The PDK used here is IHP SG13G2 with a modified .lib file: the timing, capacitance and power values were changed, while the .lef, .gds and wire RC files are unchanged. All results below are for the modified .lib, and differ from what the original PDK gives.

### src/rtl/cella_access_ctrl.sv
// cella_access_ctrl
//
// Sequencer in front of the array row decoder. Accepts one host command at a
// time (write, CAM search, MAC read), drives the decoder control bundle for
// the required number of cycles, ends search/MAC accesses on the self-timed
// dummy-row completion (or a timeout), returns the sensed result on a
// valid/ready response channel, and precharges (cs=0) between operations.
//
// Parameters
//   WR_CYCLES  : cycles w_en/cs are held in ACT for a write (>=1)
//   PRE_CYCLES : cycles cs=0 after each operation (>=1)
//   TIMEOUT    : max ACT cycles waiting for dummy_done (>=1)
//
// Ports
//   clk, rst                 : clock, synchronous active-high reset
//   cmd_valid/cmd_ready      : command handshake
//   cmd_op                   : 00 write, 01 CAM search, 10 MAC, 11 illegal
//   cmd_addr, cmd_data       : row address, write data / search key
//   cmd_rbar                 : MAC polarity
//   dummy_done, array_out    : dummy-row completion level, array sense result
//   cs, w_en, MAC_en,
//   read_bar, addr, data     : decoder control bundle (all registered)
//   rsp_valid/rsp_ready      : response handshake
//   rsp_data, rsp_err        : captured result, timeout/illegal-op flag

module cella_access_ctrl #(
  parameter int unsigned WR_CYCLES  = 2,
  parameter int unsigned PRE_CYCLES = 1,
  parameter int unsigned TIMEOUT    = 15
) (
  input  logic       clk,
  input  logic       rst,
  input  logic       cmd_valid,
  output logic       cmd_ready,
  input  logic [1:0] cmd_op,
  input  logic [1:0] cmd_addr,
  input  logic [3:0] cmd_data,
  input  logic       cmd_rbar,
  input  logic       dummy_done,
  input  logic [3:0] array_out,
  output logic       cs,
  output logic       w_en,
  output logic       MAC_en,
  output logic       read_bar,
  output logic [1:0] addr,
  output logic [3:0] data,
  output logic       rsp_valid,
  input  logic       rsp_ready,
  output logic [3:0] rsp_data,
  output logic       rsp_err
);

  // Counter wide enough for the largest load value, never narrower than 4 bits.
  localparam int unsigned MaxWp   = (WR_CYCLES > PRE_CYCLES) ? WR_CYCLES : PRE_CYCLES;
  localparam int unsigned MaxAll  = (MaxWp > TIMEOUT) ? MaxWp : TIMEOUT;
  localparam int unsigned CntWRaw = $clog2(MaxAll + 1);
  localparam int unsigned CntW    = (CntWRaw < 4) ? 4 : CntWRaw;

  localparam logic [CntW-1:0] WrLoad  = CntW'(WR_CYCLES);
  localparam logic [CntW-1:0] PreLoad = CntW'(PRE_CYCLES);
  localparam logic [CntW-1:0] ToLoad  = CntW'(TIMEOUT);
  localparam logic [CntW-1:0] CntOne  = CntW'(1);
  localparam logic [CntW-1:0] CntZero = '0;

  localparam logic [1:0] OpWrite = 2'b00;
  localparam logic [1:0] OpMac   = 2'b10;
  localparam logic [1:0] OpIll   = 2'b11;

  typedef enum logic [2:0] {
    StPre,
    StIdle,
    StSetup,
    StAct,
    StResp
  } state_e;

  state_e          state_q, state_d;
  logic [CntW-1:0] cnt_q, cnt_d;

  logic       cmd_ready_q, cmd_ready_d;
  logic       cs_q, cs_d;
  logic       w_en_q, w_en_d;
  logic       mac_en_q, mac_en_d;
  logic       read_bar_q, read_bar_d;
  logic [1:0] addr_q, addr_d;
  logic [3:0] data_q, data_d;
  logic       rsp_valid_q, rsp_valid_d;
  logic [3:0] rsp_data_q, rsp_data_d;
  logic       rsp_err_q, rsp_err_d;

  logic cmd_fire;
  logic rsp_fire;
  logic cnt_last;

  assign cmd_fire = cmd_valid & cmd_ready_q;
  assign rsp_fire = rsp_valid_q & rsp_ready;
  assign cnt_last = (cnt_q <= CntOne);

  // State and output registers.
  always_ff @(posedge clk) begin
    if (rst) begin
      state_q     <= StPre;
      cnt_q       <= PreLoad;
      cmd_ready_q <= 1'b0;
      cs_q        <= 1'b0;
      w_en_q      <= 1'b0;
      mac_en_q    <= 1'b0;
      read_bar_q  <= 1'b0;
      addr_q      <= 2'b00;
      data_q      <= 4'h0;
      rsp_valid_q <= 1'b0;
      rsp_data_q  <= 4'h0;
      rsp_err_q   <= 1'b0;
    end else begin
      state_q     <= state_d;
      cnt_q       <= cnt_d;
      cmd_ready_q <= cmd_ready_d;
      cs_q        <= cs_d;
      w_en_q      <= w_en_d;
      mac_en_q    <= mac_en_d;
      read_bar_q  <= read_bar_d;
      addr_q      <= addr_d;
      data_q      <= data_d;
      rsp_valid_q <= rsp_valid_d;
      rsp_data_q  <= rsp_data_d;
      rsp_err_q   <= rsp_err_d;
    end
  end

  // Next-state and counter.
  always_comb begin
    state_d = state_q;
    cnt_d   = cnt_q;
    unique case (state_q)
      StPre: begin
        if (cnt_last) begin
          state_d = StIdle;
        end else begin
          cnt_d = cnt_q - CntOne;
        end
      end
      StIdle: begin
        if (cmd_fire) begin
          if (cmd_op == OpIll) begin
            state_d = StResp;
          end else begin
            // Two cycles in SETUP: one to register the controls, one with cs=1
            // so the decoder captures the wordlines before ACT starts.
            state_d = StSetup;
            cnt_d   = CntOne;
          end
        end
      end
      StSetup: begin
        if (cnt_q != CntZero) begin
          cnt_d = cnt_q - CntOne;
        end else begin
          state_d = StAct;
          cnt_d   = w_en_q ? WrLoad : ToLoad;
        end
      end
      StAct: begin
        if (!w_en_q && dummy_done) begin
          state_d = StResp;
        end else if (cnt_last) begin
          state_d = StResp;
        end else begin
          cnt_d = cnt_q - CntOne;
        end
      end
      StResp: begin
        if (rsp_fire) begin
          state_d = StPre;
          cnt_d   = PreLoad;
        end
      end
      default: begin
        state_d = StPre;
        cnt_d   = PreLoad;
      end
    endcase
  end

  // Registered-output next values.
  always_comb begin
    cmd_ready_d = cmd_ready_q;
    cs_d        = cs_q;
    w_en_d      = w_en_q;
    mac_en_d    = mac_en_q;
    read_bar_d  = read_bar_q;
    addr_d      = addr_q;
    data_d      = data_q;
    rsp_valid_d = rsp_valid_q;
    rsp_data_d  = rsp_data_q;
    rsp_err_d   = rsp_err_q;
    unique case (state_q)
      StPre: begin
        cs_d = 1'b0;
        if (cnt_last) begin
          cmd_ready_d = 1'b1;
        end
      end
      StIdle: begin
        cs_d = 1'b0;
        if (cmd_fire) begin
          cmd_ready_d = 1'b0;
          addr_d      = cmd_addr;
          data_d      = cmd_data;
          if (cmd_op == OpIll) begin
            // rsp_valid rises one cycle later, from RESP.
            w_en_d     = 1'b0;
            mac_en_d   = 1'b0;
            read_bar_d = 1'b0;
            rsp_data_d = 4'h0;
            rsp_err_d  = 1'b1;
          end else begin
            w_en_d     = (cmd_op == OpWrite);
            mac_en_d   = (cmd_op == OpMac);
            read_bar_d = (cmd_op == OpMac) & cmd_rbar;
          end
        end
      end
      StSetup: begin
        cs_d = 1'b1;
      end
      StAct: begin
        if (w_en_q) begin
          if (cnt_last) begin
            cs_d        = 1'b0;
            rsp_valid_d = 1'b1;
            rsp_data_d  = 4'h0;
            rsp_err_d   = 1'b0;
          end
        end else if (dummy_done) begin
          cs_d        = 1'b0;
          rsp_valid_d = 1'b1;
          rsp_data_d  = array_out;
          rsp_err_d   = 1'b0;
        end else if (cnt_last) begin
          cs_d        = 1'b0;
          rsp_valid_d = 1'b1;
          rsp_data_d  = 4'h0;
          rsp_err_d   = 1'b1;
        end
      end
      StResp: begin
        cs_d = 1'b0;
        if (!rsp_valid_q) begin
          rsp_valid_d = 1'b1;
        end else if (rsp_ready) begin
          rsp_valid_d = 1'b0;
          w_en_d      = 1'b0;
          mac_en_d    = 1'b0;
          read_bar_d  = 1'b0;
        end
      end
      default: begin
        cmd_ready_d = 1'b0;
        cs_d        = 1'b0;
        rsp_valid_d = 1'b0;
      end
    endcase
  end

  assign cmd_ready = cmd_ready_q;
  assign cs        = cs_q;
  assign w_en      = w_en_q;
  assign MAC_en    = mac_en_q;
  assign read_bar  = read_bar_q;
  assign addr      = addr_q;
  assign data      = data_q;
  assign rsp_valid = rsp_valid_q;
  assign rsp_data  = rsp_data_q;
  assign rsp_err   = rsp_err_q;

endmodule

### config.mk
export PLATFORM = ihp-sg13g2
export DESIGN_NAME = cella_access_ctrl
export DESIGN_NICKNAME = d
export VERILOG_FILES = /design/src/rtl/cella_access_ctrl.sv
export SDC_FILE = /design/constraint.sdc
export NUM_CORES = 1
export LEC_CHECK = 0
export BUFFER_PORTS_ARGS = -buffer_cell sg13g2_buf_2
export CAP_MARGIN = 25
export CORE_MARGIN = 35
export CORE_UTILIZATION = 58
export DETAILED_ROUTE_END_ITERATION = 8
export GPL_TIMING_DRIVEN = 0
export LIB_FILES = /design/modified/sg13g2_stdcell_typ_1p20V_25C.lib
export PLACE_DENSITY = 0.86
export SLEW_MARGIN = 20
export SYNTH_ARGS = -nofsm -noshare
export SYNTH_HDL_FRONTEND = slang
export SYNTH_SLANG_ARGS = --single-unit
### constraint.sdc
create_clock -name clk -period 2 [get_ports clk]
set_input_delay 0.6 -clock clk [delete_from_list [all_inputs] [get_ports clk]]
set_output_delay 0.6 -clock clk [all_outputs]
set_load 0.02 [all_outputs]
### ihp-sg13g2_excerpts/config.mk
# Some lines of ihp-sg13g2/config.mk
# A value set with ?= is a default, which the design's own settings replace.
export DONT_USE_CELLS += \
sg13g2_lgcp_1 \
sg13g2_sighold \
sg13g2_slgcp_1 \
sg13g2_dfrbp_2
export MIN_ROUTING_LAYER    ?= Metal2
export MAX_ROUTING_LAYER    ?= Metal5
### ihp-sg13g2_excerpts/tech.lef
# Some lines of ihp-sg13g2/lef/sg13g2_tech.lef
LAYER Metal1
  TYPE ROUTING ;
  DIRECTION HORIZONTAL ;
  PITCH 0.42 ;
  WIDTH 0.16 ;
END Metal1
LAYER Metal2
  TYPE ROUTING ;
  DIRECTION VERTICAL ;
  PITCH 0.48 ;
  WIDTH 0.20 ;
END Metal2
LAYER Metal3
  TYPE ROUTING ;
  DIRECTION HORIZONTAL ;
  PITCH 0.42 ;
  WIDTH 0.20 ;
END Metal3
LAYER Metal4
  TYPE ROUTING ;
  DIRECTION VERTICAL ;
  PITCH 0.48 ;
  WIDTH 0.20 ;
END Metal4
LAYER Metal5
  TYPE ROUTING ;
  DIRECTION HORIZONTAL ;
  PITCH 0.42 ;
  WIDTH 0.20 ;
END Metal5
# Some lines of ihp-sg13g2/lef/sg13g2_stdcell.lef
SITE CoreSite
  CLASS CORE ;
  SIZE 0.48 BY 3.78 ;
END CoreSite
### ihp-sg13g2_excerpts/setRC.tcl
# Some lines of ihp-sg13g2/setRC.tcl
# kohm/um and pF/um, for estimates until the routed wires are extracted.
set_layer_rc -layer Metal2 -resistance 2.53519E-03 -capacitance 1.69121E-04
set_layer_rc -layer Metal3 -resistance 1.54329E-03 -capacitance 1.82832E-04
set_layer_rc -layer Metal4 -resistance 6.31424E-04 -capacitance 1.66454E-04
set_layer_rc -layer Metal5 -resistance 6.84051E-04 -capacitance 8.57431E-05
set_wire_rc -signal -resistance 2.07259E-03 -capacitance 1.73072E-04
set_wire_rc -clock -resistance 2.48603E-03 -capacitance 1.44812E-04
### ihp-sg13g2_excerpts/modified/cells.lib
/* modified .lib: these are not the original PDK's values */
/* An excerpt, not the whole library; the values are the modified ones that the flow read. Cells:
   for some kinds of gate, the type with the most instances after synthesis of run 1. Some cells of
   the worst setup path after synthesis of run 1 are included. Delay tables are given for some arcs
   of that path, cut to the rows and columns near its slews and loads. Of an arc's conditions, only
   those that set its delay on the path are kept. Further tables are examples, with their first few
   index points only. Everything else is left out. */
/* /design/modified/sg13g2_stdcell_typ_1p20V_25C.lib (modified) */
library (sg13g2_stdcell_typ_1p20V_25C) {
  delay_model : table_lookup;
  capacitive_load_unit (1,pf);
  leakage_power_unit : "1pW";
  time_unit : "1ns";
  voltage_unit : "1V";
  nom_voltage : 1.2;
  power_lut_template (POWER_7x7ds1) {
    variable_1 : input_transition_time;
    variable_2 : total_output_net_capacitance;
  }
  lu_table_template (TIMING_DELAY_7x7ds1) {
    variable_1 : input_net_transition;
    variable_2 : total_output_net_capacitance;
  }
  power_lut_template (passive_POWER_7x1ds1) {
    variable_1 : input_transition_time;
  }
  cell (sg13g2_a21oi_1) {
    area : 9.072;
    cell_leakage_power : 106.464;
    pin (Y) {
      direction : "output";
      function : "!((A1*A2)+B1)";
      internal_power () {
        related_pin : "B1";
        rise_power (POWER_7x7ds1) {
          index_1 ("0.0186, 0.0966, 0.174");
          index_2 ("0.001, 0.0234, 0.039");
          values ( \
            "0.00326307, 0.00391413, 0.00385407", \
            "0.00317658, 0.00355201, 0.0036219", \
            "0.00340066, 0.00344063, 0.00352721" \
          );
        }
      }
    }
    pin (A1) {
      direction : "input";
      capacitance : 0.00271253;
    }
    pin (A2) {
      direction : "input";
      capacitance : 0.00274454;
    }
    pin (B1) {
      direction : "input";
      capacitance : 0.00259046;
    }
  }
  cell (sg13g2_a221oi_1) {
    area : 14.5152;
    pin (Y) {
      direction : "output";
      function : "!((A1*A2)+(B1*B2)+C1)";
      timing () {
        related_pin : "A2";
        timing_sense : negative_unate;
        timing_type : combinational;
        when : "(A1 * B1 * !B2 * !C1)";
        cell_rise (TIMING_DELAY_7x7ds1) {
          index_1 ("0.0186, 0.0966");
          index_2 ("0.001, 0.0234");
          values ( \
            "0.0842209, 0.225978", \
            "0.10571, 0.24836" \
          );
        }
      }
    }
    pin (A1) {
      direction : "input";
      capacitance : 0.0026699;
    }
    pin (A2) {
      direction : "input";
      capacitance : 0.00270222;
    }
    pin (B1) {
      direction : "input";
      capacitance : 0.00263208;
    }
    pin (B2) {
      direction : "input";
      capacitance : 0.00271853;
    }
    pin (C1) {
      direction : "input";
      capacitance : 0.00257031;
    }
  }
  cell (sg13g2_and2_1) {
    area : 9.072;
    cell_leakage_power : 129.353;
    pin (X) {
      direction : "output";
      function : "(A*B)";
    }
    pin (A) {
      direction : "input";
      capacitance : 0.00226288;
    }
    pin (B) {
      direction : "input";
      capacitance : 0.00225715;
    }
  }
  cell (sg13g2_and4_1) {
    area : 14.5152;
    pin (X) {
      direction : "output";
      function : "(A*B*C*D)";
      timing () {
        related_pin : "C";
        timing_sense : positive_unate;
        timing_type : combinational;
        cell_rise (TIMING_DELAY_7x7ds1) {
          index_1 ("0.0186, 0.0966");
          index_2 ("0.001, 0.0234");
          values ( \
            "0.143818, 0.232026", \
            "0.173824, 0.262338" \
          );
        }
      }
    }
    pin (A) {
      direction : "input";
      capacitance : 0.0021091;
    }
    pin (B) {
      direction : "input";
      capacitance : 0.00222125;
    }
    pin (C) {
      direction : "input";
      capacitance : 0.00221716;
    }
    pin (D) {
      direction : "input";
      capacitance : 0.00222424;
    }
  }
  cell (sg13g2_buf_1) {
    area : 7.2576;
    cell_leakage_power : 107.007;
    pin (X) {
      direction : "output";
      function : "A";
    }
    pin (A) {
      direction : "input";
      capacitance : 0.00174281;
    }
  }
  cell (sg13g2_buf_4) {
    area : 14.5152;
    pin (X) {
      direction : "output";
      function : "A";
      timing () {
        related_pin : "A";
        timing_sense : positive_unate;
        timing_type : combinational;
        cell_rise (TIMING_DELAY_7x7ds1) {
          index_1 ("0.0186, 0.0966, 0.174");
          index_2 ("0.001, 0.0936");
          values ( \
            "0.0559815, 0.115713", \
            "0.088924, 0.14959", \
            "0.112235, 0.174854" \
          );
        }
      }
    }
    pin (A) {
      direction : "input";
      capacitance : 0.00285066;
    }
  }
  cell (sg13g2_dfrbpq_1) {
    area : 48.9888;
    cell_leakage_power : 561.568;
    pin (Q) {
      direction : "output";
      function : "IQ";
      timing () {
        related_pin : "CLK";
        timing_sense : non_unate;
        timing_type : rising_edge;
        cell_rise (TIMING_DELAY_7x7ds1) {
          index_1 ("0.0186, 0.0966, 0.174");
          index_2 ("0.001, 0.0234, 0.039");
          values ( \
            "0.140681, 0.1994, 0.238385", \
            "0.174495, 0.233732, 0.272821", \
            "0.197597, 0.256725, 0.295804" \
          );
        }
      }
    }
    pin (CLK) {
      direction : "input";
      capacitance : 0.00229883;
      internal_power () {
        rise_power (passive_POWER_7x1ds1) {
          index_1 ("0.0186, 0.0966");
          values ( \
            "0.0163493, 0.0157775" \
          );
        }
      }
    }
    pin (D) {
      direction : "input";
      capacitance : 0.00117828;
    }
    pin (RESET_B) {
      direction : "input";
      capacitance : 0.00422193;
    }
    ff (IQ,IQN) {
      clear : "RESET_B'";
      clocked_on : "CLK";
      next_state : "D";
    }
  }
  cell (sg13g2_inv_1) {
    area : 5.4432;
    cell_leakage_power : 40.322;
    pin (Y) {
      direction : "output";
      function : "!(A)";
      timing () {
        related_pin : "A";
        timing_sense : negative_unate;
        timing_type : combinational;
        cell_rise (TIMING_DELAY_7x7ds1) {
          index_1 ("0.0186, 0.0966");
          index_2 ("0.001, 0.0234");
          values ( \
            "0.0156292, 0.0645216", \
            "0.0302734, 0.096808" \
          );
        }
      }
    }
    pin (A) {
      direction : "input";
      capacitance : 0.00235131;
    }
  }
  cell (sg13g2_mux2_1) {
    area : 18.144;
    cell_leakage_power : 184.754;
    pin (X) {
      direction : "output";
      function : "(!S*A0)+(S*A1)";
      timing () {
        related_pin : "A0";
        timing_sense : positive_unate;
        timing_type : combinational;
        cell_rise (TIMING_DELAY_7x7ds1) {
          index_1 ("0.0186, 0.0966, 0.174");
          index_2 ("0.001, 0.0234, 0.039");
          values ( \
            "0.0769849, 0.1458, 0.189055", \
            "0.111591, 0.18073, 0.22408", \
            "0.13514, 0.20515, 0.248638" \
          );
        }
      }
    }
    pin (A0) {
      direction : "input";
      capacitance : 0.00272494;
    }
    pin (A1) {
      direction : "input";
      capacitance : 0.00282692;
    }
    pin (S) {
      direction : "input";
      capacitance : 0.0049493;
    }
  }
  cell (sg13g2_nand2_1) {
    area : 7.2576;
    cell_leakage_power : 62.5591;
    pin (Y) {
      direction : "output";
      function : "!(A*B)";
      timing () {
        related_pin : "A";
        timing_sense : negative_unate;
        timing_type : combinational;
        cell_rise (TIMING_DELAY_7x7ds1) {
          index_1 ("0.0186, 0.0966, 0.174");
          index_2 ("0.001, 0.0234, 0.039");
          values ( \
            "0.0159026, 0.0608022, 0.0910672", \
            "0.0305939, 0.0906591, 0.122004", \
            "0.0379255, 0.114316, 0.149404" \
          );
        }
      }
    }
    pin (A) {
      direction : "input";
      capacitance : 0.00303023;
    }
    pin (B) {
      direction : "input";
      capacitance : 0.00312703;
    }
  }
  cell (sg13g2_nor2_1) {
    area : 7.2576;
    cell_leakage_power : 111.117;
    pin (Y) {
      direction : "output";
      function : "!(A+B)";
    }
    pin (A) {
      direction : "input";
      capacitance : 0.00282783;
    }
    pin (B) {
      direction : "input";
      capacitance : 0.00271473;
    }
  }
  cell (sg13g2_nor2b_1) {
    area : 9.072;
    pin (Y) {
      direction : "output";
      function : "!(A+!B_N)";
      timing () {
        related_pin : "B_N";
        timing_sense : positive_unate;
        timing_type : combinational;
        cell_fall (TIMING_DELAY_7x7ds1) {
          index_1 ("0.0186, 0.0966, 0.174");
          index_2 ("0.001, 0.0234");
          values ( \
            "0.0771966, 0.147924", \
            "0.120944, 0.193218", \
            "0.148101, 0.22166" \
          );
        }
      }
    }
    pin (A) {
      direction : "input";
      capacitance : 0.00271884;
    }
    pin (B_N) {
      direction : "input";
      capacitance : 0.00210731;
    }
  }
  cell (sg13g2_o21ai_1) {
    area : 9.072;
    cell_leakage_power : 94.98;
    pin (Y) {
      direction : "output";
      function : "!((A1+A2)*B1)";
      timing () {
        related_pin : "A1";
        timing_sense : negative_unate;
        timing_type : combinational;
        cell_fall (TIMING_DELAY_7x7ds1) {
          index_1 ("0.0186, 0.0966");
          index_2 ("0.001, 0.0234, 0.039");
          values ( \
            "0.0574649, 0.175316, 0.255559", \
            "0.0907831, 0.218928, 0.299751" \
          );
        }
      }
      internal_power () {
        related_pin : "B1";
        rise_power (POWER_7x7ds1) {
          index_1 ("0.0186, 0.0966, 0.174");
          index_2 ("0.001, 0.0234, 0.039");
          values ( \
            "0.00205411, 0.00267701, 0.00266777", \
            "0.00186809, 0.00239073, 0.002438", \
            "0.00204793, 0.00221528, 0.00238067" \
          );
        }
      }
    }
    pin (A1) {
      direction : "input";
      capacitance : 0.0032704;
    }
    pin (A2) {
      direction : "input";
      capacitance : 0.00324038;
    }
    pin (B1) {
      direction : "input";
      capacitance : 0.00311334;
    }
  }
  cell (sg13g2_or2_1) {
    area : 9.072;
    cell_leakage_power : 88.4691;
    pin (X) {
      direction : "output";
      function : "(A+B)";
      timing () {
        related_pin : "A";
        timing_sense : positive_unate;
        timing_type : combinational;
        cell_rise (TIMING_DELAY_7x7ds1) {
          index_1 ("0.0186, 0.0966");
          index_2 ("0.001, 0.0234");
          values ( \
            "0.065949, 0.143139", \
            "0.109431, 0.187233" \
          );
        }
      }
    }
    pin (A) {
      direction : "input";
      capacitance : 0.00249344;
    }
    pin (B) {
      direction : "input";
      capacitance : 0.00232009;
    }
  }
  cell (sg13g2_tiehi) {
    area : 7.2576;
    cell_leakage_power : 45.8722;
    pin (L_HI) {
      direction : "output";
      function : "1";
    }
  }
}
Results with the modified .lib:
Word level (Yosys, flattened, before mapping)
Cells that the tools add are included.

cells by class
  add/subtract/negate cells = 1
  magnitude comparators = 1
  eq/ne operators = 18
  mux-type cells = 52
  bitwise logic cells = 4
  reduce and logical (&&, ||, !) cells = 16

operator list
  cell                   number
  $mux W4                12
  $mux W1                23
  $mux W3                7
  $pmux W4 S5            1
  $ne A2 B2 Y1 const B   9
  $pmux W3 S5            1
  $pmux W1 S2            5
  $reduce_and A5 Y1      2
  $ne A3 B3 Y1 const B   3
  $pmux W4 S2            1
  $reduce_and A4 Y1      2
  $eq A3 B2 Y1 const B   2
  $pmux W1 S3            2
  $reduce_and A3 Y1      2
  $reduce_or A3 Y1       2
  $eq A2 B2 Y1 const B   2
  $le A4 B1 Y1 const B   1
  $reduce_bool A2 Y1     2
  $reduce_bool A4 Y1     1
  $sub A4 B1 Y4 const B  1
  $and A1 B1 Y1          3
  $eq A3 B1 Y1 const B   1
  $eq A3 B3 Y1 const B   1
  $logic_not A3 Y1       1
  5 further kinds        5

storage, ports and cells
  register bits after elaboration = 24
  bits of input ports = 18
  output and inout port bits = 17
  logic and storage cells = 104

Longest topological paths before layout
Gate-level depths: netlist of run 1.

  word-level depth = 5
  mapped depth = 7
  depth with buffers taken out = 5

Least setup slack after synthesis of run 1
No wires, ideal clock.

  path kind = input to register
  start = input dummy_done
  end = register cnt_q[0]
  setup time = 0.113 ns
  arrival time = 1.234 ns
  required time = 1.887 ns
  path slack = 0.653 ns
  stages = 6
  buffers on the path = 1
  path through = nor2b_1 > and2_1 > a221oi_1 > buf_4 > and4_1 > o21ai_1

between the ends
  word-level cells in the longest chain between the ends = 3

RTL lines
  element                      RTL line  RTL
  from (decl)                  39        input logic dummy_done,
  $logic_and A1 B1 Y1          163       if (!w_en_q && dummy_done) begin
  $ne A2 B2 Y1 (no line)       -
  $reduce_and A4 Y1 (no line)  -
  to (signal assigned)         103       cnt_q <= PreLoad;
  to (signal assigned)         116       cnt_q <= cnt_d;
  to (decl)                    78        logic [CntW-1:0] cnt_q, cnt_d;

Every way passes these cells.
A chain may end at the register's enable or synchronous reset.

The excerpt's cells in the synthesized netlist of run 1
instances and area
  cell                           number  total area (sq um)
  dfrbpq_1                       24      1,175.7
  a21oi_1                        20      181.4
  nand2_1                        20      145.2
  o21ai_1                        18      163.3
  inv_1                          11      59.9
  nor2_1                         8       58.1
  nor2b_1                        6       54.4
  buf_1                          6       43.5
  and2_1                         4       36.3
  buf_4                          3       43.5
  or2_1                          2       18.1
  mux2_1                         1       18.1
  a221oi_1                       1       14.5
  and4_1                         1       14.5
  tiehi                          1       7.3
  types not in the excerpt (13)  41      477.1
  all cells                      167     2,511.0

Cell delays on the worst setup path before layout of run 1
No wires, ideal clock.

launch
  path kind = input to register
  arrival at the input port = 0.6000 ns

arcs
  cell      timing arc  transitions  input transition (ns)  fanout  load capacitance (pF)  arc delay (ns)
  nor2b_1   B_N->Y      fall->fall   0.0000                 5       0.0132                 0.1049
  and2_1    A->X        fall->fall   0.0871                 2       0.0049                 0.1014
  a221oi_1  A2->Y       fall->rise   0.0297                 1       0.0030                 0.0998
  buf_4     A->X        rise->rise   0.0765                 10      0.0287                 0.0985
  and4_1    C->X        rise->rise   0.0374                 1       0.0034                 0.1604
  o21ai_1   A1->Y       rise->fall   0.0428                 1       0.0012                 0.0688

end of the path
  arrival time = 1.2338 ns
  required time = 1.8871 ns
  path slack = 0.6533 ns

Results with the modified .lib:
==> results of run 1 <==
==> cell usage after synthesis, drive strengths merged (2+ instances only) <==
library cell | number | area, sq um
nor2 | 9 | 68.9
buf | 11 | 142
nand3 | 9 | 81.6
and3 | 3 | 38.1
nand3b | 5 | 63.5
inv | 11 | 59.9
nand4 | 5 | 54.4
o21ai | 18 | 163
nand2 | 20 | 145
a22oi | 3 | 32.5
nor2b | 6 | 54.4
or2 | 2 | 18.1
nand2b | 7 | 63.5
dfrbpq | 24 | 1180
a21oi | 20 | 181
nor3 | 4 | 50.8
and2 | 4 | 36.3
==> worst min-delay path, stage by stage (launching register included) <==
cell	delay, ps
dfrbpq_1	160
inv_1	20
a21oi_1	30
==> worst min-delay path by stage <==
stage | from | to | slack (ps) | cells after the start
2_1_floorplan | rsp_err$_SDFFE_PP0P_ | rsp_err$_SDFFE_PP0P_ | 270 | 2
3_3_place_gp | rsp_err$_SDFFE_PP0P_ | rsp_err$_SDFFE_PP0P_ | 230 | 2
3_5_place_dp | rsp_err$_SDFFE_PP0P_ | rsp_err$_SDFFE_PP0P_ | 230 | 2
4_1_cts | rsp_err$_SDFFE_PP0P_ | rsp_err$_SDFFE_PP0P_ | 240 | 2
5_1_grt | rsp_err$_SDFFE_PP0P_ | rsp_err$_SDFFE_PP0P_ | 250 | 2
6_report | rsp_err$_SDFFE_PP0P_ | rsp_err$_SDFFE_PP0P_ | 240 | 2
==> layout by cell type (no fill, tap or decap) <==
cell type / instances
a22oi_1: 3
nor2_2: 1
nand4_1: 5
nand2_1: 20
nand3_1: 9
buf_16: 1
a21oi_1: 20
nor3_2: 2
and3_1: 3
nand3b_1: 5
nor2_1: 8
nand2b_1: 7
and4_1: 1
buf_4: 3
tiehi: 24
or2_1: 2
nor3_1: 2
buf_1: 15
mux2_1: 1
or3_2: 1
a221oi_1: 1
o21ai_1: 18
dfrbpq_1: 24
a21o_1: 1
nor2b_1: 6
buf_2: 39
inv_1: 11
and2_1: 4
==> cell type report <==
type,count,area (sq um),area share (%)
buffer,11,142,4.58
clock buffer,5,45.4,1.47
inverter,11,59.9,1.94
multi-input combinational,120,1130,36.5
sequential,24,1180,38.1
tie,24,174,5.64
timing repair buffer,42,365,11.8
==> registers in the layout, summed over array words and instances (netlist names) <==
signal / flops
MAC_en: 1
addr: 2
cmd_ready: 1
cnt_q: 4
cs: 1
data: 4
read_bar: 1
rsp_data: 4
rsp_err: 1
rsp_valid: 1
state_q: 3
w_en: 1
==> logic make-up after synthesis <==
group	Yosys count	share of synthesized area, %
AOI/OAI and AO/OA	43	16.1
buffers and inverters	22	8.02
DFF	24	46.8
muxes	1	0.723
other	1	0.289
and+or+nand+nor	76	28.0
==> metal layers <==
metal / up-vias / wire, microns
Metal2: 590 / 2790
Metal5: - / 0
Metal1: 705 / -
Metal4: 0 / 167
Metal3: 39 / 2570
==> power by group <==
part / switching [mW] / total (mW) / internal [mW]
clock network: 0.0868 / 0.137 / 0.0501
logic: 0.294 / 0.557 / 0.263
registers: 0.0313 / 1.13 / 1.09
==> metrics.csv, run 1 <==
metric,value,unit
DR iter-0 viols,73,
Syn Area/Cell,15.0,sq um
ys flop type,dfrbpq_1,
clock sinks,24,
grt Metal3 use,6.98,%
CP endpoint kind,flip-flop,
Crit path max-delay family,simple AND/OR/NAND/NOR gates,
Final Cell Area,0.00309,sq mm
Pre-antenna DRT Iters,4,
Metal2 Track Usage GR,9.98,%
Crit path required time,2040,ps
Vias/cell,5.63,
Pleak,63.6,nW
Layout Cells excl Fill,237,
CP Launch Type,input pin,
FF-to-FF End,cnt_q[2]$_SDFFE_PP0P_,
max cap viols,0,
clock root buffer,buf_2,
# Taps,0,
Layout Nets,257,
critical path startpoint,rst,
Final period util,69.0,%
n_diodes,0,
core area,0.00398,sq mm
vias in the first global route,1339,
Worst Reg-to-Reg Cells,10,
WL per Instance,23.3,microns
WS Path Type,in -> reg,
slack of the critical path,619,ps
DR vias,1334,
Power Total,1.82,mW
layout filler cell count,186,
Worst path slowest cell,nor2b_1,
Fmax,724,MHz
port bufs,33,
antenna violations before repair,0,
Synth Warn #,1,
dpl cells,232,
"FF+latch count, synth",24,
Hold Slack,239,ps
Mapped Area,0.00251,sq mm
crit path to,cnt_q[3]$_SDFFE_PP0P_,
Final setup viols,0,
crit-path max FO,8,
DRC viols,0,
WP buf/inv,4,
Top Ports,35,
Placer Congestion,0.505,
pins over their fanout limit,0,
RSZ-0062 raised after global routing,false,
final hold vios,0,
total track usage,4.16,%
CP dominant cell by count,buf_1,
PwrDens,589,mW/mm^2
routing usage on Metal4,0,%
Slew headroom,87.2,%
die area,0.0184,sq mm
FF-to-FF setup slack,780,ps
share of layout cells above drive strength 1,19.8,%
Tmin final,1380,ps
pre-CTS WS,466,ps
status,completed,
Layout area overhead,23.0,%
final setup TNS,0,ps
"Clk Latency, worst-skew pair",150,ps
Setup Skew,10.3,ps
first-pass GRT wire length,8.38,mm
H-tree levels,2,
max-slew violations,0,
placed cell areas,0.00304,sq mm
WP depth,8,
post-CTS sizing,0,
maximum VDD drop,0.0103,V
largest net degree at the start of global routing,9,
Syn Inst Count,167,
"Core Util, Final",77.6,%
Die Y,136,microns
reg2reg start,state_q[2]$_SDFFE_PP0P_,
GRT overflow,0,
Max stage delay on crit path,190,ps
Post-CTS Hold Fix Bufs,0,
dpl hpwl,4.56,mm
ANT nets after route,0,
Slew @ Worst Pin,321,ps
crit path cell chain,"buf_1, inv_1, buf_1, and3_1, buf_1, nor2b_1, nand4_1, nand3_1",
row cnt,16,
Routed Wire Length,5.53,mm
crit path DAT,1420,ps
clock buffer count from CTS,5,
Chip Width,136,microns
TritonCTS clock tree,built,
CTS max path bufs,2,
Starting Density,63.1,%
Hold Path Class,reg -> reg,
"Setup Fix Bufs, Post-CTS",0,
"CTS clk-pin slew, worst paths",40,ps
Synth cell types,28,
GRT busiest layer,Metal2,
sequential share of the synthesized area,46.8,%
Power figures use the tool's default switching activity.
==> run 2: changes to the inputs <==
- ABC_AREA: unset -> 1
- CORE_UTILIZATION: 58 -> 49
- PLACE_DENSITY: 0.86 -> 0.77
- clock period: 2 -> 1.18 ns (I/O delays scaled with it)
Results with the modified .lib:
==> metrics.csv, run 2 <==
metric,value,unit,change
first-pass GRT wire length,7.65,mm,-8.8%
core area,0.00496,sq mm,+25%
Pre-antenna DRT Iters,3,,-1
grt Metal3 use,5.72,%,-1.3 points
"CTS clk-pin slew, worst paths",30,ps,about the same
Post-CTS Hold Fix Bufs,0,,unchanged
# Taps,0,,unchanged
status,completed,,
RSZ-0062 raised after global routing,false,,
H-tree levels,2,,unchanged
total track usage,3.48,%,-0.69 points
"Setup Fix Bufs, Post-CTS",0,,unchanged
Yosys top cell area share,44.7,%,-2.2 points
crit-path max FO,8,,unchanged
"Clk Latency, worst-skew pair",140,ps,about the same
dpl hpwl,4.41,mm,-3.4%
Slew @ Worst Pin,151,ps,-171 ps
"commonest non-fill, non-tap cells in the layout","nand2_1 (52), buf_2 (33), inv_1 (25)",,
vias in the first global route,1242,,-7.2%
WL per Instance,19.9,microns,-15%
largest cells by area after synthesis,"dfrbpq_1 (45%), nand2_1 (14%), a21oi_1 (7.9%)",,
sequential share of the synthesized area,44.7,%,-2.2 points
Synth cell types,20,,-29%
largest net degree at the start of global routing,9,,unchanged
row cnt,18,,+2
GRT overflow,0,,unchanged
Die Y,143,microns,+5.5%
Synth Warn #,1,,unchanged
reg2reg start,state_q[2]$_SDFFE_PP0P_,,
clock buffer count from CTS,5,,unchanged
post-CTS sizing,0,,unchanged
Tmin final,827,ps,
Placer Congestion,0.499,,-1.1%
Top Ports,35,,unchanged
GRT busiest layer,Metal2,,
CP endpoint kind,flip-flop,,
clock sinks,24,,unchanged
PwrDens,1090,mW/mm^2,+85%
max cap viols,0,,unchanged
Crit path required time,1210,ps,-830 ps
DRC viols,0,,unchanged
crit path DAT,860,ps,-560 ps
Vias/cell,4.91,,-13%
critical path startpoint,state_q[2]$_SDFFE_PP0P_,,
pins over their fanout limit,0,,unchanged
Routed Wire Length,5.20,mm,-5.8%
top post-synthesis cells by count,"nand2_1 (52), inv_1 (25), dfrbpq_1 (24)",,
DR vias,1287,,-3.5%
Pleak,101,nW,+59%
cell with the most instances after synthesis,nand2_1,,
antenna violations before repair,0,,unchanged
ANT nets after route,0,,unchanged
CTS max path bufs,2,,unchanged
n_diodes,0,,unchanged
TritonCTS clock tree,built,,
Final setup viols,0,,unchanged
DR iter-0 viols,43,,-41%
max-slew violations,0,,unchanged
"Core Util, Final",64.3,%,-13 points
ys flop type,dfrbpq_1,,
Syn Area/Cell,13.3,sq um,-12%
port bufs,33,,unchanged
final hold vios,0,,unchanged
Layout area overhead,21.3,%,
Mapped Area,0.00263,sq mm,+4.8%
Slew headroom,94.0,%,+6.8 points
worst hold path startpoint,data[3]$_SDFFE_PP0P_,,
Metal2 Track Usage GR,8.47,%,-1.5 points
CP Launch Type,flip-flop,,
Chip Width,143,microns,+5.5%
clock root buffer,buf_4,,
share of layout cells above drive strength 1,27.9,%,+8.0 points
WS Path Type,reg -> reg,,
final setup TNS,0,ps,unchanged
cell taking the most area after synthesis,dfrbpq_1,,
Setup Skew,4.58,ps,-5.69 ps
maximum VDD drop,0.00805,V,-22%
"FF+latch count, synth",24,,unchanged
Starting Density,53.0,%,-10 points
Hold Path Class,reg -> reg,,
routing usage on Metal4,0,%,unchanged
die area,0.0205,sq mm,+11%
Fmax,1210,MHz,
"most common cell after layout, fill and taps aside",nand2_1,,
Layout Nets,282,,+9.7%
Final period util,70.0,%,
Syn Inst Count,198,,+19%
[run 2: worst max-delay path, stage by stage, from the launching register on]
cell and delay (ps):
dfrbpq_1 200, inv_8 30, nand2_2 40, inv_4 30, nand2_2 40, inv_2 20, nand2b_2 40, buf_4 60
buf_1 100, o21ai_1 130, a21oi_1 40
[run 2: final timing paths]
check | to | slack, ps | cells past startpoint
worst max-delay path | data[2]$_SDFFE_PP0P_ | 350 | 10
worst min-delay path | data[3]$_SDFFE_PP0P_ | 230 | 2
worst max register to register | data[2]$_SDFFE_PP0P_ | 350 | 10
worst min register to register | data[3]$_SDFFE_PP0P_ | 230 | 2
[run 2: area by class of cell]
class,instances,area [sq um]
Buffer,3,45.4
Clock buffer,5,72.6
Fill cell,285,1770
Inverter,46,318
Multi-Input combinational cell,124,1090
Sequential cell,24,1180
Tie cell,24,174
Timing Repair Buffer,36,321
[run 2: cells by family after synthesis]
logic type	share of synthesized area, %
AOI/OAI and AO/OA	13.9
buffers and inverters	13.8
DFF	44.7
other	0.276
and+or+nand+nor	27.4
[run 2: metal layers]
metal | wire length (microns) | share of wire [%] | up-vias
Metal5 | 0 | 0 | -
Metal4 | 37 | 0.71 | 0
Metal3 | 2390 | 46 | 8
Metal2 | 2780 | 53 | 540
Metal1 | - | - | 739
[run 2: stage by stage]
stage	cells	instance area (sq um)	hold WS [ps]	setup WS (ps)	total power [mW]
2_1_floorplan	221	2800	238	391	2.93
3_3_place_gp	254	3100	227	280	3.16
3_5_place_dp	257	3120	229	208	3.19
4_1_cts	262	3190	238	345	3.50
5_1_grt	262	3190	249	275	3.67
6_report	262	3190	233	353	3.48
[run 2: report_power, final]
part / switching (mW) / internal, mW / total [mW]
sequential: 0.0814 / 1.95 / 2.03
combinational: 0.665 / 0.468 / 1.13
clock: 0.154 / 0.156 / 0.310
total: 0.900 / 2.58 / 3.48
==> run 3: changes to the inputs <==
- CORE_UTILIZATION: 49 -> 55
- PLACE_DENSITY: 0.77 -> 0.81
- clock period: 1.18 -> 0.8 ns (I/O delays scaled with it)
Results with the modified .lib:
==> metrics.csv, run 3 (synthesis results as in run 2) <==
metric,value,unit,change
FF-to-FF setup slack,20,ps,-330 ps
Die Y,139,microns,-2.9%
dpl cells,257,,unchanged
Fmax,1280,MHz,+5.9%
slack of the critical path,19.5,ps,-334 ps
final hold vios,0,,unchanged
Flop pwr share,58.8,%,+0.3 points
Layout Nets,287,,+1.8%
Post-CTS Hold Fix Bufs,0,,unchanged
Clk pwr share,6.7,%,-2.2 points
placed cell areas,0.00312,sq mm,unchanged
Worst path slowest cell,dfrbpq_2,,
share of layout cells above drive strength 1,28.8,%,+0.98 points
Vias/cell,5.06,,+3.1%
die area,0.0194,sq mm,-5.7%
Tmin final,781,ps,-46.1 ps
CP Launch Type,flip-flop,,
crit path cell chain,"inv_8, nand2_2, inv_4, nand2_2, inv_2, nand2b_2, buf_4, buf_4, o21ai_1, a21oi_1",,
vias in the first global route,1330,,+7.1%
"most common cell after layout, fill and taps aside",nand2_1,,
combinational power share,34.5,%,+1.9 points
Final period util,97.6,%,+28 points
layout filler cell count,232,,-19%
Hold Path Class,in -> reg,,
pre-CTS WS,-72.7,ps,-281 ps
largest net degree at the start of global routing,9,,unchanged
Pleak,76.6,nW,-24%
Pre-antenna DRT Iters,4,,+1
WP depth,10,,unchanged
ANT nets after route,0,,unchanged
DRC viols,0,,unchanged
DR vias,1352,,+5.1%
Layout area overhead,22.1,%,
max cap viols,0,,unchanged
dpl hpwl,4.74,mm,+7.6%
RSZ-0062 raised after global routing,true,,
clock buffer count from CTS,5,,unchanged
"CTS clk-pin slew, worst paths",50,ps,+20 ps
Crit path required time,850,ps,-360 ps
Chip Width,139,microns,-2.9%
pins over their fanout limit,0,,unchanged
clock sinks,24,,unchanged
port bufs,33,,unchanged
DR iter-0 viols,59,,+37%
maximum VDD drop,0.0145,V,+80%
WL per Instance,21.3,microns,+7.4%
"Core Util, Final",72.4,%,+8.1 points
WP buf/inv,5,,unchanged
status,completed,,
Net Sw Frac,26.9,%,+1.1 points
Final Cell Area,0.00322,sq mm,+0.68%
Slew headroom,94.4,%,+0.38 points
WS Path Type,reg -> reg,,
Final setup viols,0,,unchanged
GRT overflow,0,,unchanged
hold depth,2,,unchanged
PwrDens,1590,mW/mm^2,+46%
H-tree levels,2,,unchanged
Starting Density,59.3,%,+6.2 points
core area,0.00444,sq mm,-11%
antenna violations before repair,0,,unchanged
Layout Cells excl Fill,267,,+1.9%
first-pass GRT wire length,8.61,mm,+13%
"Clk Latency, worst-skew pair",150,ps,about the same
Psw,1.38,mW,+53%
CTS max path bufs,2,,unchanged
Slew @ Worst Pin,141,ps,-9.65 ps
row cnt,17,,-1
Routed Wire Length,5.69,mm,+9.5%
total track usage,3.94,%,+0.47 points
clock root buffer,buf_2,,
Int Pwr,3.73,mW,+45%
Worst Reg-to-Reg Cells,10,,unchanged
Top Ports,35,,unchanged
# Taps,0,,unchanged
Placer Congestion,0.502,,+0.60%
Setup Skew,8.35,ps,+3.78 ps
"commonest non-fill, non-tap cells in the layout","nand2_1 (52), buf_2 (38), inv_1 (25)",,
TritonCTS clock tree,built,,
Crit path max-delay family,buffers and inverters,,
Max stage delay on crit path,190,ps,about the same
CP endpoint kind,flip-flop,,
max-slew violations,0,,unchanged
crit path DAT,830,ps,-30 ps
Power Total,5.11,mW,+47%
crit-path max FO,8,,unchanged
n_diodes,0,,unchanged
==> run 3: cell count changes in the layout (fill, tap and decap cells not counted), sizes merged <==
cell / delta
buf: +5
==> run 3: layout make-up <==
cell class	instances	area [sq um]	share of cell area [%]
Inverter	46	318	9.88
Buffer	3	45.4	1.41
Timing Repair Buffer	41	365	11.3
Clock buffer	5	45.4	1.41
Tie cell	24	174	5.42
Multi-Input combinational cell	124	1090	33.8
Sequential cell	24	1180	36.7
==> run 3: per-layer routing <==
metal	wire (microns)	track usage, %	vias to the layer above	share of wire, %
Metal4	179	0.0454	3	3.1
Metal2	3320	10.6	564	58
Metal1	-	-	747	-
Metal5	24	0	-	0.42
Metal3	2170	5.68	38	38
==> run 3: path summary, 6_finish.rpt <==
check,startpoint,endpoint
worst max-delay path,state_q[2]$_SDFFE_PP0P_,addr[0]$_SDFFE_PP0P_
worst min-delay path,rst,state_q[2]$_SDFFE_PP0P_
worst max register to register,state_q[2]$_SDFFE_PP0P_,addr[0]$_SDFFE_PP0P_
worst min register to register,data[2]$_SDFFE_PP0P_,data[2]$_SDFFE_PP0P_
==> run 3: worst register-to-register path, delay by kind of cell (launching register included) <==
kind | cells | stage delay (ps)
DFF | 1 | 190
AOI/OAI and AO/OA | 2 | 160
buffers and inverters | 5 | 220
and+or+nand+nor | 3 | 120
==> run 3: metrics by stage <==
| stage | hold slack, ps | TNS, ps |
|---|---|---|
| after floorplan | 238 | 0 |
| final | 179 | 0 |
| after detailed placement | 232 | -249 |
| after global routing | 163 | -174 |
| after CTS | 173 | 0 |
| after global placement | 225 | 0 |
==> run 3: power by group through the flow <==
stage          Combinational, mW  Clock (mW)  Sequential (mW)
2_1_floorplan               1.26           0             3.07
3_3_place_gp                1.66           0             3.02
3_5_place_dp                1.69           0             3.03
4_1_cts                     1.71       0.353             3.00
5_1_grt                     1.97       0.386             3.02
6_report                    1.76       0.341             3.01
==> run 3: what timing repair did <==
| action | 4_1_cts | 5_1_grt |
|---|---|---|
| pin swaps | 1 | 2 |
| setup endpoints to repair | 4 | 18 |
| setup buffers | 0 | 5 |
| gates resized for setup | 4 | 1 |
